--- config.mk ---
export PLATFORM = asap7
export DESIGN_NAME = stall_flush_ctrl
export DESIGN_NICKNAME = d
export VERILOG_FILES = /design/src/rtl/pipeline_pkg.sv /design/src/rtl/mdu_busy_tracker.sv /design/src/rtl/stall_flush_ctrl.sv
export SDC_FILE = /design/constraint.sdc
export NUM_CORES = 1
export LEC_CHECK = 0
export ABC_AREA = 1
export BUFFER_PORTS_ARGS = -buffer_cell BUFx4_ASAP7_75t_R
export CAP_MARGIN = 20
export CORE_MARGIN = 1
export CORE_UTILIZATION = 51
export CORNER = TC
export CTS_CLUSTER_DIAMETER = 15
export DETAILED_ROUTE_END_ITERATION = 10
export PLACE_DENSITY = 0.95
export SLEW_MARGIN = 5
export SYNTH_ARGS = -nofsm -noshare
export SYNTH_HDL_FRONTEND = slang
export SYNTH_SLANG_ARGS = --single-unit
--- constraint.sdc ---
# times in ps, capacitances in fF
create_clock -name clk -period 370 [get_ports clk]
set_input_delay 0 -clock clk [delete_from_list [all_inputs] [get_ports clk]]
set_output_delay 0 -clock clk [all_outputs]
set_load 1 [all_outputs]
--- src/rtl/pipeline_pkg.sv ---
// Shared pipeline constants and the MDU occupancy state type; values only, no logic.
package pipeline_pkg;

    localparam int             REG_AW              = 5;
    localparam logic [4:0]     REG_ZERO            = 5'd0;
    localparam int             DEFAULT_MDU_LATENCY = 4;

    typedef enum logic {
        MDU_IDLE = 1'b0,
        MDU_BUSY = 1'b1
    } mdu_state_t;

endpackage

--- src/rtl/mdu_busy_tracker.sv ---
// Counts down the cycles an in-flight mult/div still occupies the MDU after leaving EX.
module mdu_busy_tracker
    import pipeline_pkg::*;
#(
    parameter int MDU_LATENCY = DEFAULT_MDU_LATENCY
) (
    input  logic clk,
    input  logic rst_n,
    input  logic mdu_startE,
    output logic mdu_busy
);

    localparam int CW = $clog2(MDU_LATENCY + 1);

    logic [CW-1:0] cnt;
    mdu_state_t    mduState;

    // A new start always reloads, even over an operation still counting down.
    always_ff @(posedge clk or negedge rst_n) begin
        if (!rst_n) begin
            cnt <= '0;
        end else if (mdu_startE) begin
            cnt <= CW'(MDU_LATENCY);
        end else if (cnt != '0) begin
            cnt <= cnt - 1'b1;
        end
    end

    assign mduState = (cnt != '0) ? MDU_BUSY : MDU_IDLE;
    assign mdu_busy = (mduState == MDU_BUSY);

endmodule

--- src/rtl/stall_flush_ctrl.sv ---
// Stall/flush generator for the 5-stage pipeline (load-use, D-stage branch, MDU busy).
// Optional perf counters stall_cycles/flush_count are enabled by defining STALL_PERF_EN.
module stall_flush_ctrl
    import pipeline_pkg::*;
#(
    parameter int MDU_LATENCY = DEFAULT_MDU_LATENCY,
    parameter int REG_AW      = pipeline_pkg::REG_AW
) (
    input  logic              clk,
    input  logic              rst_n,
    input  logic [REG_AW-1:0] rs_addrD,
    input  logic [REG_AW-1:0] rt_addrD,
    input  logic              uses_rsD,
    input  logic              uses_rtD,
    input  logic              branchD,
    input  logic              branch_takenD,
    input  logic              reg_writeE,
    input  logic              mem_to_regE,
    input  logic [REG_AW-1:0] write_reg_addrE,
    input  logic              mem_to_regM,
    input  logic [REG_AW-1:0] write_reg_addrM,
    input  logic              mdu_startE,
    input  logic              mdu_useD,
    output logic              stallF,
    output logic              stallD,
    output logic              flushD,
    output logic              flushE,
    output logic              mdu_busy
`ifdef STALL_PERF_EN
    ,
    output logic [31:0]       stall_cycles,
    output logic [15:0]       flush_count
`endif
);

    logic matchE;
    logic matchM;
    logic lwStall;
    logic brStall;
    logic mduStall;
    logic stall;
    logic flush;

    mdu_busy_tracker #(
        .MDU_LATENCY (MDU_LATENCY)
    ) uMduBusyTracker (
        .clk        (clk),
        .rst_n      (rst_n),
        .mdu_startE (mdu_startE),
        .mdu_busy   (mdu_busy)
    );

    // Writes to $0 are discarded by the register file, so they never create a dependency.
    always_comb begin
        matchE = ((uses_rsD && rs_addrD == write_reg_addrE) ||
                  (uses_rtD && rt_addrD == write_reg_addrE)) &&
                 (write_reg_addrE != REG_AW'(REG_ZERO));
        matchM = ((uses_rsD && rs_addrD == write_reg_addrM) ||
                  (uses_rtD && rt_addrD == write_reg_addrM)) &&
                 (write_reg_addrM != REG_AW'(REG_ZERO));
    end

    // Reset masks every output so the pipeline comes up free-running with no bubbles.
    always_comb begin
        lwStall  = mem_to_regE && matchE;
        brStall  = branchD && ((reg_writeE && matchE) || (mem_to_regM && matchM));
        mduStall = mdu_useD && mdu_busy;
        stall    = rst_n && (lwStall || brStall || mduStall);
        flush    = rst_n && branch_takenD && !stall;
    end

    assign stallF = stall;
    assign stallD = stall;
    assign flushE = stall;
    assign flushD = flush;

`ifdef STALL_PERF_EN
    // Free-running event counters; both wrap naturally at their width.
    always_ff @(posedge clk or negedge rst_n) begin
        if (!rst_n) begin
            stall_cycles <= '0;
            flush_count  <= '0;
        end else begin
            if (stall) begin
                stall_cycles <= stall_cycles + 32'd1;
            end
            if (flush) begin
                flush_count <= flush_count + 16'd1;
            end
        end
    end
`endif

endmodule

==> results of run 1 <==
## layer usage
| metal | GRT usage | vias up |
|---|---|---|
| M1 | - | 297 |
| M2 | 0.1304 | 415 |
| M3 | 0.1525 | 63 |
| M4 | 0.03299 | 21 |
| M5 | 0.05374 | 0 |
| M6 | 0 | 0 |
| M7 | 0 | - |
## path summary, 6_finish.rpt
kind                                                         start                                  to  slack, ps  cells after the start
worst max register to register  uMduBusyTracker.cnt[1]$_DFFE_PN0P_  uMduBusyTracker.cnt[0]$_DFFE_PN0P_        205                      3
worst min-delay path                                         rst_n  uMduBusyTracker.cnt[1]$_DFFE_PN0P_         12                      4
min in group clk                                        mdu_startE  uMduBusyTracker.cnt[2]$_DFFE_PN0P_         13                      3
worst min register to register  uMduBusyTracker.cnt[2]$_DFFE_PN0P_  uMduBusyTracker.cnt[2]$_DFFE_PN0P_         72                      2
max in group asynchronous                                    rst_n  uMduBusyTracker.cnt[0]$_DFFE_PN0P_        342                      4
worst max-delay path            uMduBusyTracker.cnt[0]$_DFFE_PN0P_                              flushD        136                      7
## through the flow
stage | cell area [um2] | util | hold slack [ps] | std cells
after floorplan | 9.710 | - | -21.16 | 79
after global placement | 13.87 | 0.8025 | -0.6685 | 141
after detailed placement | 13.87 | 0.8025 | -0.5875 | 141
after CTS | 14.45 | 0.8363 | 10.23 | 149
after global routing | 14.45 | 0.8363 | 10.86 | 149
final | 14.45 | 0.8363 | 12.12 | 149
## cell type report
class | count | area [um2]
clock buffers | 4 | 0.2916
fillers | 73 | 2.829
inverters | 10 | 0.4666
multi-input cells | 60 | 7.684
flip-flops and latches | 3 | 1.137
well taps | 30 | 0.8748
tie cells | 3 | 0.1312
repair buffers | 39 | 3.864
## logic make-up (layout without fill, tap and decap cells)
| logic type | count (synthesis) | count (layout) | synth area share |
|---|---|---|---|
| AO/OA/AOI/OAI | 7 | 7 | 0.08333 |
| XOR/XNOR | 21 | 21 | 0.3727 |
| buffers and inverters | 13 | 53 | 0.07879 |
| flip-flops | 3 | 3 | 0.1182 |
| other | 1 | 3 | 0.004545 |
| AND/OR/NAND/NOR | 32 | 32 | 0.3424 |
## report_power, final
group,total [mW],internal (mW),switching (mW),leakage [nW]
clock,0.0162,0.0108,0.00542,0.273
sequential,0.0125,0.0107,0.00176,0.516
combinational,0.0434,0.0245,0.0189,10.3
total,0.0721,0.0460,0.0261,11.1
## critical path, cell delays in order (launching register included)
cell and delay [ps]:
DFFASRHQNx1 70, NAND2x1 21, OR2x2 28, AND2x4 23, INVx3 7, OAI21x1 8
NOR3x1 14, BUFx4 28
## cells in the final DEF, fill, tap and decap left out
cell type / n
OR2x2: 1
AOI21x1: 3
TIEHIx1: 3
AND3x1: 4
AO21x1: 1
OAI22x1: 1
DFFASRHQNx1: 3
OA21x2: 1
NAND2x2: 1
AND2x2: 1
XNOR2x1: 15
OR3x1: 1
NOR3x1: 4
BUFx4: 35
INVx3: 1
OAI21x1: 1
XOR2x2: 4
OR4x1: 1
NOR2x1: 5
AND2x4: 1
BUFx2: 8
NAND3x1: 1
INVx1: 9
NAND2x1: 12
XNOR2x2: 2
==> out/qor.yml, run 1 <==
synthesis:
  synth_top_area_share: 0.2727
  synth_area_um2: 9.623
  synth_most_common_cell: "XNOR2x1"
  ys_seq_area_frac: 0.1182
  yosysTopAreaCell: "XNOR2x1"
  ys_ff_latch: 3
  postSynthCellCount: 77
  ys_warn_count: 1
  yosys.cell_types.count: 25
  async_reset_ff_frac: 1.000
  yosys-top-cells-area: "XNOR2x1 27%, DFFASRHQNx1 12%, NAND2x1 11%"
  ys.flop_type: "DFFASRHQNx1"
  syn_area_per_cell_um2: 0.1250
  synthTopCellsByCount: "15 x XNOR2x1, 12 x NAND2x1, 9 x INVx1, 5 x NOR2x1"
cts:
  cts_root_buffer: "BUFx2"
  cts_made_buffers: 3
  cts_setup_buffers: 0
  cts_hold_buf: 4
  clock_latency_ps: 35
  cts.htree.levels: 1
  cts_tree: "built"
  cts.sinks: 3
  clk_pin_slew_worst_paths_ps: 10
  cts_buffer_depth: 2
  ctsResizeCount: 0
timing:
  fin_setup_tns_ps: 0
  relSlewSlack: 0.8672
  min_period_over_period: 0.6313
  hold_viol: 0
  rsz0062_at_grt: "no"
  skew_ps: 1.143
  worstMarginPinSlew_ps: 42.48
  slew_violations: 0
  setup_viol: 0
  setup_ws_ps: 136.4
  fmax_ghz: 4.281
  period_minus_slack_ps: 233.6
finish:
  insertedDiodeCount: 0
  area_growth_pct: 50.15
  layout-drive-gt1-share: 0.4622
  reg_top3: "uMduBusyTracker.cnt (3)"
  top_register: "uMduBusyTracker.cnt"
  nNetsFinal: 151
  largest_reg_flops: 3
drt:
  wl_m3_um: 115
  wire_per_inst_um: 1.537
  firstDrtPassIters: 2
  routed_via_density: 5.342
  drt-initial-drc-count: 10
  routed_wl_um: 229
  wl_m4_um: 25
  top_layer: "M5"
  ant_nets: 0
  wl_m2_um: 66
  remaining_drc_errors: 0
  dr_total_vias: 796
floorplanning:
  dieArea_um2: 40.23
  io_pins: 36
  core_area_um2: 17.28
  die_x_um: 6.343
  die_h_um: 6.343
  placementRows: 15
  start_util: 0.5570
pwr:
  p_leak_nw: 11.08
  p_per_area_mw_per_mm2: 4988
  power_mw: 0.07206
  vdd_drop_max_uv: 1831
place:
  dpl.hpwl_um: 197.7
  dpl_worst_slack_ps: 178.4
  place_congestion: 0.4865
  io_buffers: 35
global_route:
  grt_pass1_wl_um: 375
  grt_overflow: 0
  grt_max_degree: 5
  grtUsageTotal: 0.07513
  grt_pass1_vias: 849
outcome:
  outcome: "finished, final reports clean"
hold_path:
  hold_class: "in2async"
flow_run:
  drv_cap: 0
setup_path:
  required_ps: 370
  crit_path_end_kind: "output port"
  critPathArrivalTime_ps: 234
  worstPathMaxFanout: 4
  crit_type: "reg2out"
  startpoint_type: "flop"
Power figures use the tool's default switching activity.
==> run 2, diff against run 1 <==
--- a/config.mk
+++ b/config.mk
@@ -9,11 +9,11 @@
 export BUFFER_PORTS_ARGS = -buffer_cell BUFx4_ASAP7_75t_R
 export CAP_MARGIN = 20
 export CORE_MARGIN = 1
-export CORE_UTILIZATION = 51
+export CORE_UTILIZATION = 47
 export CORNER = TC
 export CTS_CLUSTER_DIAMETER = 15
 export DETAILED_ROUTE_END_ITERATION = 10
-export PLACE_DENSITY = 0.95
+export PLACE_DENSITY = 0.91
 export SLEW_MARGIN = 5
 export SYNTH_ARGS = -nofsm -noshare
 export SYNTH_HDL_FRONTEND = slang
==> constraint.sdc (replaced) <==
# times in ps, capacitances in fF
create_clock -name clk -period 240 [get_ports clk]
set_input_delay 0 -clock clk [delete_from_list [all_inputs] [get_ports clk]]
set_output_delay 0 -clock clk [all_outputs]
set_load 1 [all_outputs]
==> out/qor.yml, run 2 (synthesis results as in run 1) <==
timing:
  skew_ps: 1.231  # +0.08843 ps
  setup_ws_ps: 13.22  # -123.2 ps
  min_period_over_period: 0.9449
  rsz0062_at_grt: "no"
  setup_viol: 0  # unchanged
  slew_violations: 0  # unchanged
  period_minus_slack_ps: 226.8
  relSlewSlack: 0.8812  # +0.01391
  fmax_ghz: 4.410
  worstMarginPinSlew_ps: 38.03  # -4.451 ps
  whs_ps: 12.92  # +0.8015 ps
  hold_viol: 0  # unchanged
  fin_setup_tns_ps: 0  # unchanged
floorplanning:
  dieArea_um2: 42.56  # +5.8%
  die_h_um: 6.524  # +2.9%
  die_x_um: 6.524  # +2.9%
  start_util: 0.4970  # -0.05998
  core_area_um2: 19.36  # +12%
  placementRows: 16  # +1
  io_pins: 36  # unchanged
global_route:
  busiest_layer: "M3"
  grt_overflow: 0  # unchanged
  use_m4: 0.03300  # about the same
  grt_use_m3: 0.1406  # -0.01189
  grt_use_m2: 0.1034  # -0.02694
  grt_max_degree: 5  # unchanged
  grtUsageTotal: 0.06433  # -0.01080
  grt_pass1_wl_um: 339  # -9.6%
  grt_pass1_vias: 843  # -0.71%
hold_path:
  hold_class: "in2async"
finish:
  final_cells: 151  # +1.3%
  largest_reg_flops: 3  # unchanged
  layout_commonest_cell: "BUFx4"
  layout_common_cells: "35 x BUFx4, 15 x XNOR2x1, 12 x NAND2x1, 9 x INVx1, 8 x BUFx2"
  layout-drive-gt1-share: 0.4622  # unchanged
  reg_top3: "uMduBusyTracker.cnt (3)"
  top_register: "uMduBusyTracker.cnt"
  fillers: 96  # +32%
  final_area_um2: 14.51  # +0.40%
  nNetsFinal: 151  # unchanged
  insertedDiodeCount: 0  # unchanged
  area_growth_pct: 50.75
setup_path:
  slowest_delay_ps: 67  # -3 ps
  crit_family: "simple AND/OR/NAND/NOR gates"
  cp_cell_sequence: "NAND2x1 > OR2x2 > AND2x4 > INVx3 > OAI21x1 > NOR3x1 > BUFx4"
  critPathSlowestCell: "DFFASRHQNx1"
  reg2reg_from: "uMduBusyTracker.cnt[0]$_DFFE_PN0P_"
  critPathLaunch: "uMduBusyTracker.cnt[0]$_DFFE_PN0P_"
  critPathArrivalTime_ps: 227  # -7 ps
  worstPathMaxFanout: 4  # unchanged
  crit_type: "reg2out"
  startpoint_type: "flop"
  required_ps: 240  # -130 ps
  crit_path_end_kind: "output port"
  crit_buf_inv: 2  # unchanged
cts:
  cts_buffer_depth: 2  # unchanged
  clock_latency_ps: 34  # about the same
  cts.sinks: 3  # unchanged
  cts_made_buffers: 3  # unchanged
  cts_root_buffer: "BUFx2"
  clk_pin_slew_worst_paths_ps: 10  # about the same
  cts_setup_buffers: 0  # unchanged
  cts.htree.levels: 1  # unchanged
  cts_tree: "built"
pwr:
  p_per_area_mw_per_mm2: 7476  # +50%
  vdd_drop_max_uv: 3066  # +67%
  p_leak_nw: 11.08  # unchanged
drt:
  remaining_drc_errors: 0  # unchanged
  drt-initial-drc-count: 4  # -6
  ant_nets: 0  # unchanged
  wl_m2_um: 52  # -21%
  wl_m4_um: 24  # -4.0%
  routed_via_density: 4.914  # -8.0%
  routed_wl_um: 192  # -16%
  wl_m3_um: 97  # -16%
  wire_per_inst_um: 1.272  # -17%
  firstDrtPassIters: 2  # unchanged
  dr_total_vias: 742  # -6.8%
place:
  postPlaceCellArea_um2: 13.92  # +0.42%
  io_buffers: 35  # unchanged
  place_congestion: 0.5021  # +3.2%
  dpl.hpwl_um: 188  # -4.9%
  placed_cells: 143  # +1.4%
  dpl_worst_slack_ps: 49.87  # -128.5 ps
flow_run:
  drv_cap: 0  # unchanged
outcome:
  outcome: "finished, final reports clean"
==> run 2: per-stage QoR <==
stage                 util  power, mW
detailed placement  0.7191    0.08400
CTS                 0.7492     0.1091
global route        0.7492     0.1133
floorplan                -    0.06060
global placement    0.7191    0.08277
finish              0.7492     0.1084
==> run 2: area by class of cell <==
cell class | instances | area [um2] | area share
Clock buffer | 4 | 0.2916 | 0.02010
Inverter | 10 | 0.4666 | 0.03216
Multi-Input combinational cell | 60 | 7.684 | 0.5296
Sequential cell | 3 | 1.137 | 0.07839
Tap cell | 32 | 0.9331 | 0.06432
Tie cell | 3 | 0.1312 | 0.009045
Timing Repair Buffer | 39 | 3.864 | 0.2663
==> run 2: worst min-delay path: cells and delay by family <==
| kind | cells | cell delay, ps |
|---|---|---|
| buf+inv | 4 | 73 |
==> run 2: path summary, 6_finish.rpt <==
| kind | slack (ps) | end | cells past startpoint |
|---|---|---|---|
| max | 13 | flushD | 7 |
| max in group asynchronous | 211 | uMduBusyTracker.cnt[2]$_DFFE_PN0P_ | 4 |
| min in group clk | 15 | uMduBusyTracker.cnt[2]$_DFFE_PN0P_ | 3 |
| max reg2reg | 81 | uMduBusyTracker.cnt[1]$_DFFE_PN0P_ | 3 |
| min | 13 | uMduBusyTracker.cnt[0]$_DFFE_PN0P_ | 4 |
| min reg2reg | 71 | uMduBusyTracker.cnt[2]$_DFFE_PN0P_ | 2 |
==> run 2: per-layer routing <==
layer,vias to the layer above,part of all wire
M7,-,0
M6,0,0
M5,0,0.089
M4,22,0.13
M3,58,0.51
M2,364,0.27
M1,298,-
==> run 2: power breakdown <==
| group | total [mW] | switching [mW] | internal [mW] |
|---|---|---|---|
| logic | 0.0658 | 0.0281 | 0.0377 |
| clock network | 0.0239 | 0.00734 | 0.0166 |
| registers | 0.0187 | 0.00221 | 0.0165 |
==> run 2: what timing repair did <==
action                    CTS  global route
hold endpoints to repair    6             0
resized for setup           0             0
hold buffers                4             0
==> run 3, diff against run 2 <==
--- a/config.mk
+++ b/config.mk
@@ -13,7 +13,7 @@
 export CORNER = TC
 export CTS_CLUSTER_DIAMETER = 15
 export DETAILED_ROUTE_END_ITERATION = 10
-export PLACE_DENSITY = 0.91
+export PLACE_DENSITY = 0.81
 export SLEW_MARGIN = 5
 export SYNTH_ARGS = -nofsm -noshare
 export SYNTH_HDL_FRONTEND = slang
==> out/qor.yml, run 3 (synthesis results as in run 1) <==
outcome:
  outcome: "finished, final reports clean"
finish:
  top_register: "uMduBusyTracker.cnt"
  area_growth_pct: 50.75  # unchanged
  insertedDiodeCount: 0  # unchanged
  layout_common_cells: "35 x BUFx4, 15 x XNOR2x1, 12 x NAND2x1, 9 x INVx1, 8 x BUFx2"
  nNetsFinal: 151  # unchanged
  largest_reg_flops: 3  # unchanged
  fin_util: 0.7492  # unchanged
  layout_commonest_cell: "BUFx4"
  reg_top3: "uMduBusyTracker.cnt (3)"
  layout-drive-gt1-share: 0.4622  # unchanged
drt:
  remaining_drc_errors: 0  # unchanged
  routed_via_density: 4.868  # -0.94%
  wl_m2_um: 52  # unchanged
  drt-initial-drc-count: 1  # -3
  routed_wl_um: 189  # -1.6%
  wl_m3_um: 88  # -9.3%
  wire_per_inst_um: 1.252  # -1.6%
  ant_nets: 0  # unchanged
  wl_m4_um: 28  # +17%
  dr_total_vias: 735  # -0.94%
  firstDrtPassIters: 2  # unchanged
pwr:
  vdd_drop_max_uv: 2756  # -10%
  p_sw_frac: 0.3438  # -0.002900
  p_per_area_mw_per_mm2: 7441  # -0.46%
  switchingPower_mw: 0.03711  # -1.3%
  p_comb_frac: 0.607  # about the same
  p_int_mw: 0.07083  # about the same
  seq_power_share: 0.174  # about the same
  p_clk_frac: 0.219  # -0.002
  p_leak_nw: 11.08  # unchanged
timing:
  hold_viol: 0  # unchanged
  slew_violations: 0  # unchanged
  skew_ps: 1.112  # -0.1194 ps
  fmax_ghz: 4.437  # +0.62%
  fin_setup_tns_ps: 0  # unchanged
  rsz0062_at_grt: "no"
  period_minus_slack_ps: 225.4  # -1.391 ps
  min_period_over_period: 0.9391  # -0.005794
  setup_viol: 0  # unchanged
  whs_ps: 13.74  # +0.8160 ps
  setup_ws_ps: 14.61  # +1.391 ps
  relSlewSlack: 0.8839  # +0.002763
  worstMarginPinSlew_ps: 37.15  # -0.8841 ps
setup_path:
  crit_type: "reg2out"
  critPathArrivalTime_ps: 225  # about the same
  required_ps: 240  # about the same
  worstPathMaxFanout: 4  # unchanged
  crit_path_end_kind: "output port"
  startpoint_type: "flop"
floorplanning:
  placementRows: 16  # unchanged
  die_h_um: 6.524  # unchanged
  dieArea_um2: 42.56  # unchanged
  core_area_um2: 19.36  # unchanged
  die_x_um: 6.524  # unchanged
  start_util: 0.4970  # unchanged
  io_pins: 36  # unchanged
flow_run:
  drv_cap: 0  # unchanged
cts:
  clk_pin_slew_worst_paths_ps: 9  # about the same
  cts_root_buffer: "BUFx2"
  cts.htree.levels: 1  # unchanged
  ctsResizeCount: 0  # unchanged
  cts_tree: "built"
  clock_latency_ps: 33  # about the same
  cts_buffer_depth: 2  # unchanged
  cts_made_buffers: 3  # unchanged
  cts.sinks: 3  # unchanged
global_route:
  grt_overflow: 0  # unchanged
  grt_pass1_vias: 819  # -2.8%
  grt_pass1_wl_um: 332  # -2.1%
  grtUsageTotal: 0.06261  # -0.001722
  grt_max_degree: 5  # unchanged
place:
  dpl.hpwl_um: 181.8  # -3.3%
  io_buffers: 35  # unchanged
  dpl_worst_slack_ps: 50.64  # +0.7701 ps
  place_congestion: 0.4704  # -6.3%
hold_path:
  hold_class: "in2reg"
[run 3: cell counts in the layout (fill, tap and decap cells not counted)]
No cell type changed its count.
[run 3: stage by stage]
stage / total power, mW / cells / instance area (um2)
after floorplan: 0.06060 / 79 / 9.710
after global placement: 0.08292 / 143 / 13.92
after detailed placement: 0.08372 / 143 / 13.92
after CTS: 0.1084 / 151 / 14.51
after global routing: 0.1122 / 151 / 14.51
final: 0.1080 / 151 / 14.51
[run 3: power by group through the flow]
stage | Combinational [mW] | Sequential [mW] | Clock, mW
finish | 0.0655 | 0.0188 | 0.0237
global route | 0.0686 | 0.0189 | 0.0247
CTS | 0.0660 | 0.0188 | 0.0237
detailed placement | 0.0647 | 0.0190 | 0
global placement | 0.0641 | 0.0188 | 0
floorplan | 0.0418 | 0.0188 | 0
[run 3: layout make-up]
type,count,area (um2)
multi-input combinational,60,7.684
tap,32,0.9331
timing repair buffer,39,3.864
tie,3,0.1312
inverter,10,0.4666
clock buffer,4,0.2916
sequential,3,1.137
fill,105,4.855
[run 3: routing by layer]
| layer | track usage | part of all wire |
|---|---|---|
| M7 | 0 | 0 |
| M4 | 0.03600 | 0.15 |
| M5 | 0.04201 | 0.11 |
| M3 | 0.1239 | 0.47 |
| M2 | 0.1072 | 0.28 |
| M6 | 0 | 0 |
[run 3: worst paths after layout]
check / startpoint / to / slack, ps / cells past startpoint
worst min register to register: uMduBusyTracker.cnt[0]$_DFFE_PN0P_ / uMduBusyTracker.cnt[0]$_DFFE_PN0P_ / 72 / 1
worst max-delay path: uMduBusyTracker.cnt[0]$_DFFE_PN0P_ / flushD / 15 / 7
min in group asynchronous: rst_n / uMduBusyTracker.cnt[2]$_DFFE_PN0P_ / 14 / 4
max in group asynchronous: rst_n / uMduBusyTracker.cnt[1]$_DFFE_PN0P_ / 210 / 4
worst max register to register: uMduBusyTracker.cnt[0]$_DFFE_PN0P_ / uMduBusyTracker.cnt[1]$_DFFE_PN0P_ / 80 / 3
worst min-delay path: mdu_startE / uMduBusyTracker.cnt[2]$_DFFE_PN0P_ / 14 / 3
[run 3: worst max-delay path, stage by stage (launching register included)]
cell,delay [ps]
DFFASRHQNx1,66
NAND2x1,20
OR2x2,28
AND2x4,23
INVx3,7
OAI21x1,8
NOR3x1,13
BUFx4,28
[run 3: repair_timing]
item                      4_1_cts  5_1_grt
setup buffers                   0        0
hold buffers                    4        0
hold endpoints to repair        6        0
